`src/rtl/clause_vote_scheduler.sv`:
```
// Inference sequencer for a convolutional Tsetlin machine: streams (class, clause) addresses,
// accumulates the in-order clause results into signed per-class votes and tracks the argmax.
module clause_vote_scheduler #(
  parameter int unsigned NUM_CLASSES     = 10,
  parameter int unsigned NUM_CLAUSES     = 512,
  parameter int unsigned CLASS_W         = 4,
  parameter int unsigned CLAUSE_W        = 9,
  parameter int unsigned SUM_W           = 11,
  parameter int unsigned MAX_OUTSTANDING = 8
) (
  input  logic                clock,
  input  logic                reset,
  input  logic                start,
  input  logic                abort,
  output logic                busy,
  output logic                addr_valid,
  input  logic                addr_ready,
  output logic [CLASS_W-1:0]  class_idx,
  output logic [CLAUSE_W-1:0] clause_idx,
  input  logic                res_valid,
  input  logic                res_clause,
  output logic                done,
  output logic [CLASS_W-1:0]  pred_class,
  output logic [SUM_W-1:0]    pred_sum
);

  localparam int unsigned OutW = 8;
  localparam logic [CLASS_W-1:0]  LastClass  = CLASS_W'(NUM_CLASSES - 1);
  localparam logic [CLAUSE_W-1:0] LastClause = CLAUSE_W'(NUM_CLAUSES - 1);
  localparam logic [OutW-1:0]     MaxOut     = OutW'(MAX_OUTSTANDING);

  typedef enum logic [1:0] {StIdle, StRun, StDrain, StFinish} state_e;

  state_e                    state_q, state_d;
  logic [CLASS_W-1:0]        iss_class_q, iss_class_d, ret_class_q, ret_class_d;
  logic [CLAUSE_W-1:0]       iss_clause_q, iss_clause_d, ret_clause_q, ret_clause_d;
  logic [OutW-1:0]           out_q, out_d;
  logic signed [SUM_W-1:0]   acc_q, acc_d, best_sum_q, best_sum_d, pred_sum_q, pred_sum_d;
  logic [CLASS_W-1:0]        best_cls_q, best_cls_d, pred_class_q, pred_class_d;
  logic                      xfer, res_acc, last_res;
  logic signed [SUM_W-1:0]   delta, final_sum;

  always_ff @(posedge clock or negedge reset) begin
    if (!reset) begin
      state_q      <= StIdle;
      iss_class_q  <= '0;
      iss_clause_q <= '0;
      ret_class_q  <= '0;
      ret_clause_q <= '0;
      out_q        <= '0;
      acc_q        <= '0;
      best_sum_q   <= '0;
      best_cls_q   <= '0;
      pred_sum_q   <= '0;
      pred_class_q <= '0;
    end else begin
      state_q      <= state_d;
      iss_class_q  <= iss_class_d;
      iss_clause_q <= iss_clause_d;
      ret_class_q  <= ret_class_d;
      ret_clause_q <= ret_clause_d;
      out_q        <= out_d;
      acc_q        <= acc_d;
      best_sum_q   <= best_sum_d;
      best_cls_q   <= best_cls_d;
      pred_sum_q   <= pred_sum_d;
      pred_class_q <= pred_class_d;
    end
  end

  always_comb begin
    state_d      = state_q;
    iss_class_d  = iss_class_q;
    iss_clause_d = iss_clause_q;
    ret_class_d  = ret_class_q;
    ret_clause_d = ret_clause_q;
    out_d        = out_q;
    acc_d        = acc_q;
    best_sum_d   = best_sum_q;
    best_cls_d   = best_cls_q;
    pred_sum_d   = pred_sum_q;
    pred_class_d = pred_class_q;

    busy       = (state_q == StRun) || (state_q == StDrain);
    done       = (state_q == StFinish);
    addr_valid = (state_q == StRun) && (out_q != MaxOut);
    class_idx  = iss_class_q;
    clause_idx = iss_clause_q;
    // Final result is visible through the done cycle, then held in pred_*_q.
    pred_class = done ? best_cls_q : pred_class_q;
    pred_sum   = done ? best_sum_q : pred_sum_q;

    xfer     = addr_valid && addr_ready;
    res_acc  = busy && res_valid && (out_q != '0);
    last_res = (ret_class_q == LastClass) && (ret_clause_q == LastClause);

    if (!res_clause)          delta = '0;
    else if (ret_clause_q[0]) delta = SUM_W'(1);
    else                      delta = '1;
    final_sum = acc_q + delta;

    unique case (state_q)
      StIdle: begin
        if (start && !abort) begin
          state_d      = StRun;
          iss_class_d  = '0;
          iss_clause_d = '0;
          ret_class_d  = '0;
          ret_clause_d = '0;
          out_d        = '0;
          acc_d        = '0;
          best_sum_d   = '0;
          best_cls_d   = '0;
          pred_sum_d   = '0;
          pred_class_d = '0;
        end
      end
      StRun, StDrain: begin
        if (abort) begin
          state_d = StIdle;
        end else begin
          if (xfer) begin
            if (iss_clause_q == LastClause) begin
              iss_clause_d = '0;
              if (iss_class_q == LastClass) begin
                iss_class_d = '0;
                state_d     = StDrain;
              end else begin
                iss_class_d = iss_class_q + CLASS_W'(1);
              end
            end else begin
              iss_clause_d = iss_clause_q + CLAUSE_W'(1);
            end
          end
          if (res_acc) begin
            if (ret_clause_q == LastClause) begin
              // Strict compare keeps the lower class index on ties.
              if ((ret_class_q == '0) || (final_sum > best_sum_q)) begin
                best_sum_d = final_sum;
                best_cls_d = ret_class_q;
              end
              acc_d        = '0;
              ret_clause_d = '0;
              ret_class_d  = (ret_class_q == LastClass) ? '0 : ret_class_q + CLASS_W'(1);
            end else begin
              acc_d        = final_sum;
              ret_clause_d = ret_clause_q + CLAUSE_W'(1);
            end
            if (last_res) state_d = StFinish;
          end
          out_d = out_q + OutW'(xfer) - OutW'(res_acc);
        end
      end
      StFinish: begin
        pred_sum_d   = best_sum_q;
        pred_class_d = best_cls_q;
        state_d      = StIdle;
      end
      default: state_d = StIdle;
    endcase
  end

endmodule

```
`config.mk`:
```
export PLATFORM = ihp-sg13g2
export DESIGN_NAME = clause_vote_scheduler
export DESIGN_NICKNAME = d
export VERILOG_FILES = /design/src/rtl/clause_vote_scheduler.sv
export SDC_FILE = /design/constraint.sdc
export NUM_CORES = 1
export LEC_CHECK = 0
export CAP_MARGIN = 20
export CORE_ASPECT_RATIO = 0.75
export CORE_MARGIN = 20
export CORE_UTILIZATION = 45
export DETAILED_ROUTE_END_ITERATION = 10
export DONT_BUFFER_PORTS = 1
export GPL_ROUTABILITY_DRIVEN = 0
export PLACE_DENSITY = 0.64
export SLEW_MARGIN = 20
export SYNTH_ARGS = -nofsm -noshare
export SYNTH_HDL_FRONTEND = slang
export SYNTH_SLANG_ARGS = --single-unit
```
`constraint.sdc`:
```
create_clock -name clock -period 3.37 [get_ports clock]
set_clock_uncertainty 0.1 [all_clocks]
set_input_delay 0.337 -clock clock [delete_from_list [all_inputs] [get_ports clock]]
set_output_delay 0.337 -clock clock [all_outputs]
set_load 0.01 [all_outputs]
```
Word-level counts from Yosys, hierarchy flattened

Cells that the tools add are included.

Bits in writable memories: 0
Flip-flop bits (word level): 77
Bits in latches: 0
Memory bits (read-only): 0
Word-level logic and storage cells: 108
Memories kept: 0
Input bits: 7
Output and inout bits: 31

Shift-type cells: 0
Bitwise gates (word level): 0
Multiply operators: 0
Reductions and logical operators: 22
Add/sub/neg operators: 7
Mux-type cells: 52
$lt $le $gt $ge: 1
Div/mod/pow operators: 0
Equal/unequal tests: 15

Operator list:

| operator                                       | count |
|---|---|
| 2-to-1 mux 11 bit                              | 11 |
| case mux 11 bit (2 select lines)               | 3 |
| 2-to-1 mux 9 bit                               | 7 |
| 2-to-1 mux 4 bit                               | 14 |
| case mux 9 bit (2 select lines)                | 2 |
| case mux 4 bit (2 select lines)                | 4 |
| adder 9 x 1 -> 9 bit (second input constant)   | 2 |
| equality test 9 bit (second input constant)    | 2 |
| 2-to-1 mux 8 bit                               | 2 |
| case mux 8 bit (2 select lines)                | 1 |
| 2-to-1 mux 2 bit                               | 7 |
| != test 2 bit (second input constant)          | 7 |
| adder 11 bit                                   | 1 |
| > comparator 11 bit                            | 1 |
| AND reduction 5 bit                            | 2 |
| adder 4 x 1 -> 4 bit (second input constant)   | 2 |
| adder 8 x 1 -> 8 bit                           | 1 |
| equality test 4 bit (second input constant)    | 2 |
| != test 8 x 4 -> 1 bit (second input constant) | 1 |
| AND reduction 4 bit                            | 2 |
| nonzero test 8 bit                             | 1 |
| subtractor 8 x 1 -> 8 bit                      | 1 |
| logical AND 1 bit                              | 6 |
| case mux 2 bit (3 select lines)                | 1 |
| 11 further kinds                               | 14 |

Logic depth before layout (Yosys ltp)

Gate-level depths: netlist (run 1).

Depth in word-level cells: 10
Gate-level depth with buffers: 15
Depth with buffers taken out: 11

Least setup slack after synthesis (run 1)

Ideal clock, no wire load.

Path type: input -> register
From: input port res_clause
To: register best_sum_q[7]
Arrival time: 1.760 ns
Data required time: 3.142 ns
Library setup time: 0.128 ns
Buffers on the path: 2
Slack: 1.382 ns
Stages on the path: 12
Cell sequence: buf_1 -> inv_1 -> a21oi_1 -> xor2_1 -> a22oi_1 -> o21ai_1 -> nand4_1 -> a21o_1 -> a221oi_1 -> nor2_2 -> buf_8 -> o21ai_1

Word-level cells in the longest chain between the ends: 7
Elaborated cells on any way between the ends: 11
Those cells by class: 1 x add/sub; 1 x order compare; 1 x eq/ne; 6 x mux; 2 x reduce/logical

RTL lines:

| item                                                        | RTL line | RTL |
|---|---|---|
| start: declaration                                          | 21       | `input logic res_clause,` |
| 2-to-1 mux 11 bit (*)                                       | 97       | `if (!res_clause) delta = '0;` |
| adder 11 bit (*)                                            | 100      | `final_sum = acc_q + delta;` |
| branches (longest 5 deep; another with > comparator 11 bit) | n/a      |  |
| end signal: assignment                                      | 64       | `best_sum_q <= best_sum_d;` |
| end: declaration                                            | 38       | `logic signed [SUM_W-1:0] acc_q, acc_d, best_sum_q, best_sum_d, pred_sum_q, pred_sum_d;` |

Mark *: on every way between the ends. The select of a mux whose other input is x is not followed.
A chain may end at the register's enable or synchronous reset.

Worst setup path after layout (run 1)

From: register acc_q[2]
To: register best_sum_q[3]

Word-level cells in the longest chain between the ends: 6
Elaborated cells on any way between the ends: 10
Those cells by class: 1 x add/sub; 1 x order compare; 1 x eq/ne; 5 x mux; 2 x reduce/logical

RTL lines:

| item                                                        | RTL line | RTL |
|---|---|---|
| start: declaration                                          | 38       |  |
| start signal: assignment                                    | 51       | `acc_q <= '0;` |
| start signal: assignment                                    | 63       | `acc_q <= acc_d;` |
| adder 11 bit (*)                                            | 100      |  |
| branches (longest 5 deep; another with > comparator 11 bit) | n/a      |  |

Marks and branches as above.

==> results.toml, run 1 <==
[global_routing]
grt_max_degree = 78
track_usage_pct = 7.02
antenna_found_initial = 0
grt_pass1_vias = 4140
overflow = 0
grt_pass1_wl_um = 26100

[yosys]
synth_seq_cells = 77
netlist_instances = 575
synth.avg_cell_area_um2 = 14.9
synthFlopType = "dfrbpq_1"
ys_seq_area_share_pct = 44.0
synthesis.area_um2 = 8570
syn-num-nets = 582
yosysUniqueCellTypes = 35
yosys_warnings = 1

[run]
drv_cap = 0

[pwr]
power_density_nw_per_um2 = 323
leakagePower_nw = 607
power_mw = 2.95
ir_drop_uv = 2400

[clock_network]
clk_latency_ns = 0.30
numCtsBuffers = 17
postCtsSetupRepairBufs = 0
cts_resized = 0
h-tree-depth = 4
clkTransAtPathRegs_ns = 0.03
clk_path_buf_depth = 2
tritoncts = "done"
clkSinkCount = 77
clockRootBuffer = "buf_8"
hold_buffers = 0

[run_status]
violations = "max-fanout violations"
status = "complete, but fails checks"

[placed_design]
dp_hpwl_um = 12300
portBuffers = 0
placed_cell_area_um2 = 8360

[final_layout]
diodes = 0
layout-drive-gt1-share_pct = 5.34
area_delta_synth_final_pct = 6.48
finish.utilization_pct = 50.7
fillCellCount = 1029
final-seq-area_um2 = 3770
multi_input_area_um2 = 4220
fin_area_um2 = 9130
nNetsFinal = 587

[sta]
setup_tns_ns = 0
setup_viol = 0
fin_crit_ns = 2.47
slew_headroom_pct = 86.3
finalHoldViolations = 0
timing.hold.ws_ns = 0.0553
fmaxAchievable_ghz = 0.404
fanout_violations = 1
max_slew.worst_pin.slew_ns = 0.344
timing.final.crit_share_pct = 73.4
final_max_slew_viol_count = 0
rsz0062_at_grt = "false"

[setup_path]
crit_path_start = "acc_q[2]"
worstPathCellList = "nor4_2, nand4_1, o21ai_1, xnor2_1, nand2_2, nand3b_1, a21oi_2, nor4_2, buf_1, o21ai_1, o21ai_1"
crit_type = "reg -> reg"
critical_path_buf_inv_count = 1
worst_setup_path_start_kind = "register"
crit_slowest_cell = "nor4_2"
reg2reg_from = "acc_q[2]"
cp_max_fo = 8
critPathMaxStageDelay_ns = 0.33
endpoint_kind = "register"
cp.arrival_ns = 2.53
crit_family = "simple AND/OR/NAND/NOR gates"
required_ns = 3.43
critPathMostFrequentCell = "o21ai_1"

[routing]
drcViolationCount = 0
ant_nets = 0
avgViaCountPerCell = 6.92
drt-total-wl_um = 16300
wl_per_cell_um = 28.0
drt_iter0_drc = 230
dr.pass1.iters = 4
vias = 4018

[floorplanning]
die_h_um = 160
die_area_um2 = 31800
ios = 38
start_util_pct = 47.6
dieWidth_um = 199
rows = 30
design.core.area_um2 = 18000
nWellTaps = 0

[worst_hold_path]
hp-class = "in -> async"
[layer usage]
metal / track usage [%] / wire (um)
Metal2: 15.4 / 7600
Metal3: 12.9 / 8310
Metal4: 0 / 323
Metal5: 0 / 28
[worst paths after layout]
kind                                 end  slack, ns  depth (start not counted)
max                        best_sum_q[3]       0.90                         11
min in group clock              acc_q[1]       0.07                          2
min reg2reg                best_sum_q[2]       0.19                          2
max reg2reg                best_sum_q[3]       0.90                         11
min                         class_idx[2]       0.06                          0
max in group asynchronous  best_cls_q[0]       3.06                          0
[state kept, by name, summed over array words and instances (netlist names)]
name and count:
acc_q 11, best_sum_q 11, best_cls_q 4, out_q 8, pred_sum_q 11, pred_class_q 4
ret_class_q 4, class_idx 4, state_q 2, clause_idx 9, ret_clause_q 9
[worst register-to-register path, stage by stage, from the launching register on]
cell and delay (ns):
dfrbpq_1 0.25, nor4_2 0.31, nand4_1 0.29, o21ai_1 0.11
xnor2_1 0.26, nand2_2 0.12, nand3b_1 0.09, a21oi_2 0.09
nor4_2 0.33, buf_1 0.24, o21ai_1 0.10, o21ai_1 0.05
[cell type report]
class / instances / share of cell area [%]
inverter: 30 / 1.79
timing repair buffer: 29 / 2.31
multi-input combinational: 425 / 46.2
clock inverter: 3 / 0.179
sequential: 77 / 41.3
clock buffer: 17 / 8.21
[cell usage after synthesis (6+ instances only)]
master    number  share of area, %
nor3_1        13               1.4
inv_1         30               1.9
nand2_1       45               3.8
nor4_1        10               1.3
mux2_1        13               2.8
nor2_1        48               4.1
a22oi_1       13               1.6
dfrbpq_1      77                44
buf_2          8              0.85
xnor2_1       10               1.7
and4_1         8               1.4
nor2b_1        7              0.74
nand2b_1      13               1.4
or2_1         10               1.1
o21ai_1       96                10
nand3_1       21               2.2
buf_1         27               2.3
xor2_1         9               1.5
and3_1         8               1.2
a21oi_1       26               2.8
and2_1        30               3.2
nand4_1       10               1.3
a21o_1         6              0.89
[cells in the final DEF, fill, tap and decap left out, types with 8 or more instances in the layout]
cell type,n
inv_1,33
nand2_1,45
a21oi_1,26
dfrbpq_1,77
nor3_1,13
and2_1,30
nand4_1,10
nand3_1,21
nor2_1,48
a22oi_1,13
nor4_1,10
nand2b_1,13
mux2_1,13
buf_1,29
buf_16,16
and3_1,8
and4_1,8
xnor2_1,10
o21ai_1,96
or2_1,10
xor2_1,9
[metrics by stage]
stage	instances	worst slack, ns
after detailed placement	561	1.01
after global routing	581	0.758
after floorplan	575	1.38
after global placement	561	1.12
after CTS	581	1.01
final	581	0.896
[report_power, final]
part           switching, mW  internal (mW)  total [mW]
clock network          0.297          0.712        1.01
registers             0.0818           1.37        1.45
logic                  0.308          0.180       0.488
total                  0.687           2.26        2.95
[cells by family (layout without fill, tap and decap cells)]
group           after synthesis  after routing  synth area share, %
simple gates                245            245                 26.6
compound gates              148            148                 16.6
flops                        77             77                 44.0
buf+inv                      73             79                 6.82
xor+xnor                     19             19                 3.22
mux                          13             13                 2.75
(Power assumes the default switching activity.)
==> run 2: changes to the inputs <==
- ABC_AREA: default -> 1
- PLACE_DENSITY: 0.64 -> 0.65
- clock period: 3.37 -> 2.4 ns (I/O delays scaled with it)
==> results.toml, run 2 <==
[run_status]
violations = "max-fanout violations"
status = "complete, but fails checks"

[sta]
setup_tns_ns = 0
timing.final.crit_share_pct = 89.6
fanout_violations = 2
rsz0062_at_grt = "false"
setup_viol = 0
fin_crit_ns = 2.15
slew_headroom_pct = 69.6
max_slew.worst_pin.slew_ns = 0.761
fmaxAchievable_ghz = 0.465
finalHoldViolations = 0
final_max_slew_viol_count = 0

[yosys]
yosys_warnings = 1
synth_common_cells = "nand2_1, inv_1, dfrbpq_1, nor2_1, o21ai_1"
ys_top_cells_by_area = "dfrbpq_1, nand2_1, inv_1"
synth.avg_cell_area_um2 = 13.8
synthFlopType = "dfrbpq_1"
yosysTopAreaCell = "dfrbpq_1"
yosys.area.top_type_share_pct = 46.8
yosysMostFrequentCell = "nand2_1"
synthesis.area_um2 = 8070
syn-num-nets = 592
netlist_instances = 585
synth_seq_cells = 77
ys_seq_area_share_pct = 46.8
yosysUniqueCellTypes = 29

[clock_network]
clkTransAtPathRegs_ns = 0.03
clkSinkCount = 77
clockRootBuffer = "buf_8"
h-tree-depth = 4
numCtsBuffers = 17
clk_latency_ns = 0.30
clk_path_buf_depth = 2
tritoncts = "done"

[floorplanning]
die_h_um = 156
start_util_pct = 47.7
design.core.area_um2 = 16900
rows = 29
dieWidth_um = 195
nWellTaps = 0
die_area_um2 = 30300
ios = 38

[setup_path]
cp.arrival_ns = 2.21
cp_max_fo = 8
crit_slowest_cell = "nor2_1"
crit_family = "simple AND/OR/NAND/NOR gates"
critPathMostFrequentCell = "nor2_1"
critPathMaxStageDelay_ns = 0.26
critical_path_buf_inv_count = 5
reg2regPathDepth = 14
reg2reg_from = "state_q[0]"
reg2reg_to = "acc_q[9]"
endpoint_kind = "register"
worstPathCellList = "nand2_1, inv_2, nor2_1, inv_1, nor2_1, a21oi_1, inv_2, nand2b_1, nand2_2, inv_1, nor2_1, buf_1, nand2_1, o21ai_1"
required_ns = 2.46
crit_type = "reg -> reg"
rrSetupSlack_ns = 0.25
worst_setup_path_start_kind = "register"

[global_routing]
grt_max_degree = 41
antenna_found_initial = 0
grt_pass1_vias = 3904
grt_pass1_wl_um = 23600
overflow = 0
track_usage_pct = 6.74

[routing]
drcViolationCount = 0
wl_per_cell_um = 23.6
avgViaCountPerCell = 6.04
ant_nets = 0
drt_iter0_drc = 185
dr.pass1.iters = 4
drt-total-wl_um = 14900
vias = 3795

[worst_hold_path]
whs_path_depth = 3
min-delay-start = "abort"
hold_end = "state_q[1]"
hp-class = "in -> reg"

[final_layout]
largestRegisters = "acc_q: 11 flops, best_sum_q: 11 flops, pred_sum_q: 11 flops"
fillCellCount = 953
layout_common_cells = "nand2_1, inv_1, dfrbpq_1"
diodes = 0
nNetsFinal = 634
area_delta_synth_final_pct = 12.3
layout-drive-gt1-share_pct = 7.32
mostFrequentLayoutCell = "nand2_1"

[placed_design]
portBuffers = 0
dp_hpwl_um = 10400

[pwr]
leakagePower_nw = 539
p_sw_share_pct = 24.0
pwr-share-seq_pct = 47.9
p_switching_mw = 1.04
clock_power_share_pct = 33.0
ir_drop_uv = 6790
p_comb_share_pct = 19.1
power_mw = 4.33
power_density_nw_per_um2 = 478
p_int_mw = 3.29

[run]
drv_cap = 0
[run 2: per-layer routing]
layer	wire length, um	vias to the layer above	track usage (%)
Metal4	369	0	0
Metal1	-	2004	-
Metal3	7250	80	11.8
Metal2	7240	1711	15.6
Metal5	0	-	0
[run 2: cell type report]
| cell class | instances | area, um2 | area share, % |
|---|---|---|---|
| repair buffers | 41 | 396 | 4.37 |
| clock buffers | 17 | 749 | 8.27 |
| flip-flops and latches | 77 | 3770 | 41.6 |
| multi-input cells | 397 | 3600 | 39.8 |
| inverters | 93 | 521 | 5.75 |
| clock inverters | 3 | 16.3 | 0.180 |
[run 2: repair_timing]
item / 4_1_cts / 5_1_grt
gates resized for setup: 0 / 2
endpoints found under the hold margin: 7 / 26
hold buffers: 6 / 2
setup buffers: 0 / 4
setup endpoints to repair: 0 / 21
[run 2: metrics by stage]
| stage | std cells | setup WS [ns] | hold WS [ns] | util (%) | cell area (um2) |
|---|---|---|---|---|---|
| final | 628 | 0.249 | 0.0863 | 53.6 | 9060 |
| after detailed placement | 592 | 0.161 | 0.180 | 47.9 | 8090 |
| after floorplan | 585 | 0.432 | 0.165 | - | 8070 |
| after global routing | 628 | 0.0000204 | 0.0913 | 53.6 | 9060 |
| after CTS | 618 | 0.148 | 0.0000522 | 53.0 | 8960 |
| after global placement | 592 | 0.213 | 0.179 | 47.9 | 8090 |
[run 2: worst max-delay path by stage]
stage / start / end / cells past startpoint
final: state_q[0] / acc_q[9] / 14
after floorplan: res_clause / best_sum_q[10] / 23
after CTS: ret_clause_q[0] / best_cls_q[3] / 22
after global routing: ret_clause_q[0] / best_sum_q[2] / 23
after global placement: state_q[0] / best_cls_q[2] / 15
after detailed placement: state_q[0] / best_cls_q[3] / 15
[run 2: cells by family after synthesis]
kind of cell	share of synthesized area [%]
AND/OR/NAND/NOR	29.2
buffers and inverters	8.55
AO/OA/AOI/OAI	10.1
flip-flops	46.8
XOR/XNOR	2.88
multiplexers	2.47
[run 2: worst register-to-register path: stages, from the launching register on]
cell and delay, ns:
dfrbpq_1 0.21, nand2_1 0.09, inv_2 0.10, nor2_1 0.09, inv_1 0.17, nor2_1 0.11, a21oi_1 0.11, inv_2 0.14
nand2b_1 0.09, nand2_2 0.08, inv_1 0.13, nor2_1 0.26, buf_1 0.20, nand2_1 0.08, o21ai_1 0.05
[run 2: power by group through the flow]
| stage | Sequential [mW] | Combinational (mW) | Clock, mW |
|---|---|---|---|
| floorplan | 2.05 | 0.669 | 0 |
| global placement | 2.09 | 0.764 | 0 |
| detailed placement | 2.09 | 0.784 | 0 |
| CTS | 2.07 | 0.807 | 1.45 |
| global route | 2.09 | 0.941 | 1.50 |
| finish | 2.07 | 0.827 | 1.43 |
==> run 3: changes to the inputs <==
- CTS_BUF_LIST: default -> sg13g2_buf_8
==> results.toml, run 3 (same netlist as run 2, synthesis figures left out) <==
[pwr]
ir_drop_uv = 5170
leakagePower_nw = 554
power_density_nw_per_um2 = 435

[routing]
vias = 3739
drcViolationCount = 0
avgViaCountPerCell = 6.05
wl_per_cell_um = 22.4
metal3_length_um = 6650
wl_metal4_um = 409
drt_iter0_drc = 192
ant_nets = 0
wl_metal2_um = 6790
drt-total-wl_um = 13900
dr.pass1.iters = 4

[setup_path]
crit_family = "simple AND/OR/NAND/NOR gates"
crit_type = "reg -> reg"
rrSetupSlack_ns = 0.27
worst_setup_path_start_kind = "register"
crit_slowest_cell = "dfrbpq_1"
required_ns = 2.41
reg2regPathDepth = 20
critPathMostFrequentCell = "nand2_2"
reg2reg_to = "best_sum_q[2]"
reg2reg_from = "ret_clause_q[0]"
endpoint_kind = "register"
cp_max_fo = 7
critPathMaxStageDelay_ns = 0.19
crit_path_start = "ret_clause_q[0]"
critical_path_buf_inv_count = 5
worstPathCellList = "inv_4, nand2_2, buf_1, nor2_1, inv_1, nand2_2, nand2_2, nand3_1, nand3_1, nand3_1, nand4_1, nand2_1, xnor2_1, inv_1, a21oi_2, nand2_2, nand2_2, buf_4, nand2_1, nand2_1"
cp.arrival_ns = 2.15

[sta]
timing.hold.ws_ns = 0.0128
setup_viol = 0
worst_slack_ns = 0.265
setup_tns_ns = 0
max_slew.worst_pin.slew_ns = 0.262
finalHoldViolations = 0
timing.final.crit_share_pct = 89.0
fin_crit_ns = 2.13
fanout_violations = 1
fmaxAchievable_ghz = 0.468
slew_headroom_pct = 89.6
final_max_slew_viol_count = 0

[floorplanning]
design.core.area_um2 = 16900
start_util_pct = 47.7
dieWidth_um = 195
ios = 38
die_h_um = 156
die_area_um2 = 30300
rows = 29
nWellTaps = 0

[clock_network]
clkTransAtPathRegs_ns = 0.03
clockRootBuffer = "buf_8"
clk_latency_ns = 0.23
h-tree-depth = 4
clkSinkCount = 77
clk_path_buf_depth = 2
hold_buffers = 0
tritoncts = "done"
numCtsBuffers = 17

[final_layout]
mostFrequentLayoutCell = "nand2_1"
diodes = 0
nNetsFinal = 624
layout-drive-gt1-share_pct = 7.61
layout_common_cells = "nand2_1, inv_1, dfrbpq_1"
fillCellCount = 997
final_cells = 618
largestRegisters = "acc_q: 11 flops, best_sum_q: 11 flops, pred_sum_q: 11 flops"
area_delta_synth_final_pct = 6.23
fin_area_um2 = 8570

[placed_design]
placed_cell_area_um2 = 8090
portBuffers = 0
pre_cts_slack_ns = 0.161
dpl.cell_count = 592
dp_hpwl_um = 10400

[global_routing]
grt_pass1_wl_um = 22800
grt_pass1_vias = 3833
grt_max_degree = 78
track_usage_pct = 6.48
antenna_found_initial = 0
overflow = 0

[run_status]
status = "complete, but fails checks"
violations = "max-fanout violations"

[run]
drv_cap = 0

[worst_hold_path]
hp-class = "in -> async"
==> run 3: worst max-delay path by stage <==
stage                           to  slack [ns]  depth (start not counted)
floorplan           best_sum_q[10]        0.43                         23
global placement     best_cls_q[2]        0.21                         15
CTS                  best_cls_q[1]        0.14                         15
detailed placement   best_cls_q[3]        0.16                         15
global route         best_sum_q[2]       -0.01                         21
finish               best_sum_q[2]        0.27                         20
==> run 3: metal layers <==
metal / GRT usage, % / part of all wire (%) / up-vias
Metal5: 0 / 0 / -
Metal4: 0 / 3.0 / 0
Metal3: 11.2 / 48 / 95
Metal2: 15.2 / 49 / 1659
Metal1: - / - / 1985
==> run 3: timing repair <==
item | in CTS | in global routing
gates resized for setup | 0 | 3
setup endpoints to repair | 0 | 21
setup buffers | 0 | 6
==> run 3: area by class of cell <==
class | count | area (um2) | share of cell area, %
inverter | 93 | 521 | 6.08
clock inverter | 3 | 16.3 | 0.191
timing repair buffer | 31 | 250 | 2.92
multi-input combinational | 397 | 3610 | 42.1
sequential | 77 | 3770 | 44.0
clock buffer | 17 | 401 | 4.68
==> run 3: stage by stage <==
| step | total power, mW | util (%) |
|---|---|---|
| final | 3.73 | 50.7 |
| after global routing | 3.93 | 50.7 |
| after CTS | 3.74 | 50.4 |
| after detailed placement | 2.87 | 47.9 |
| after global placement | 2.85 | 47.9 |
| after floorplan | 2.72 | - |
==> run 3: where the power goes <==
group	internal [mW]	switching, mW
clock network	0.518	0.342
logic	0.312	0.484
registers	1.97	0.101
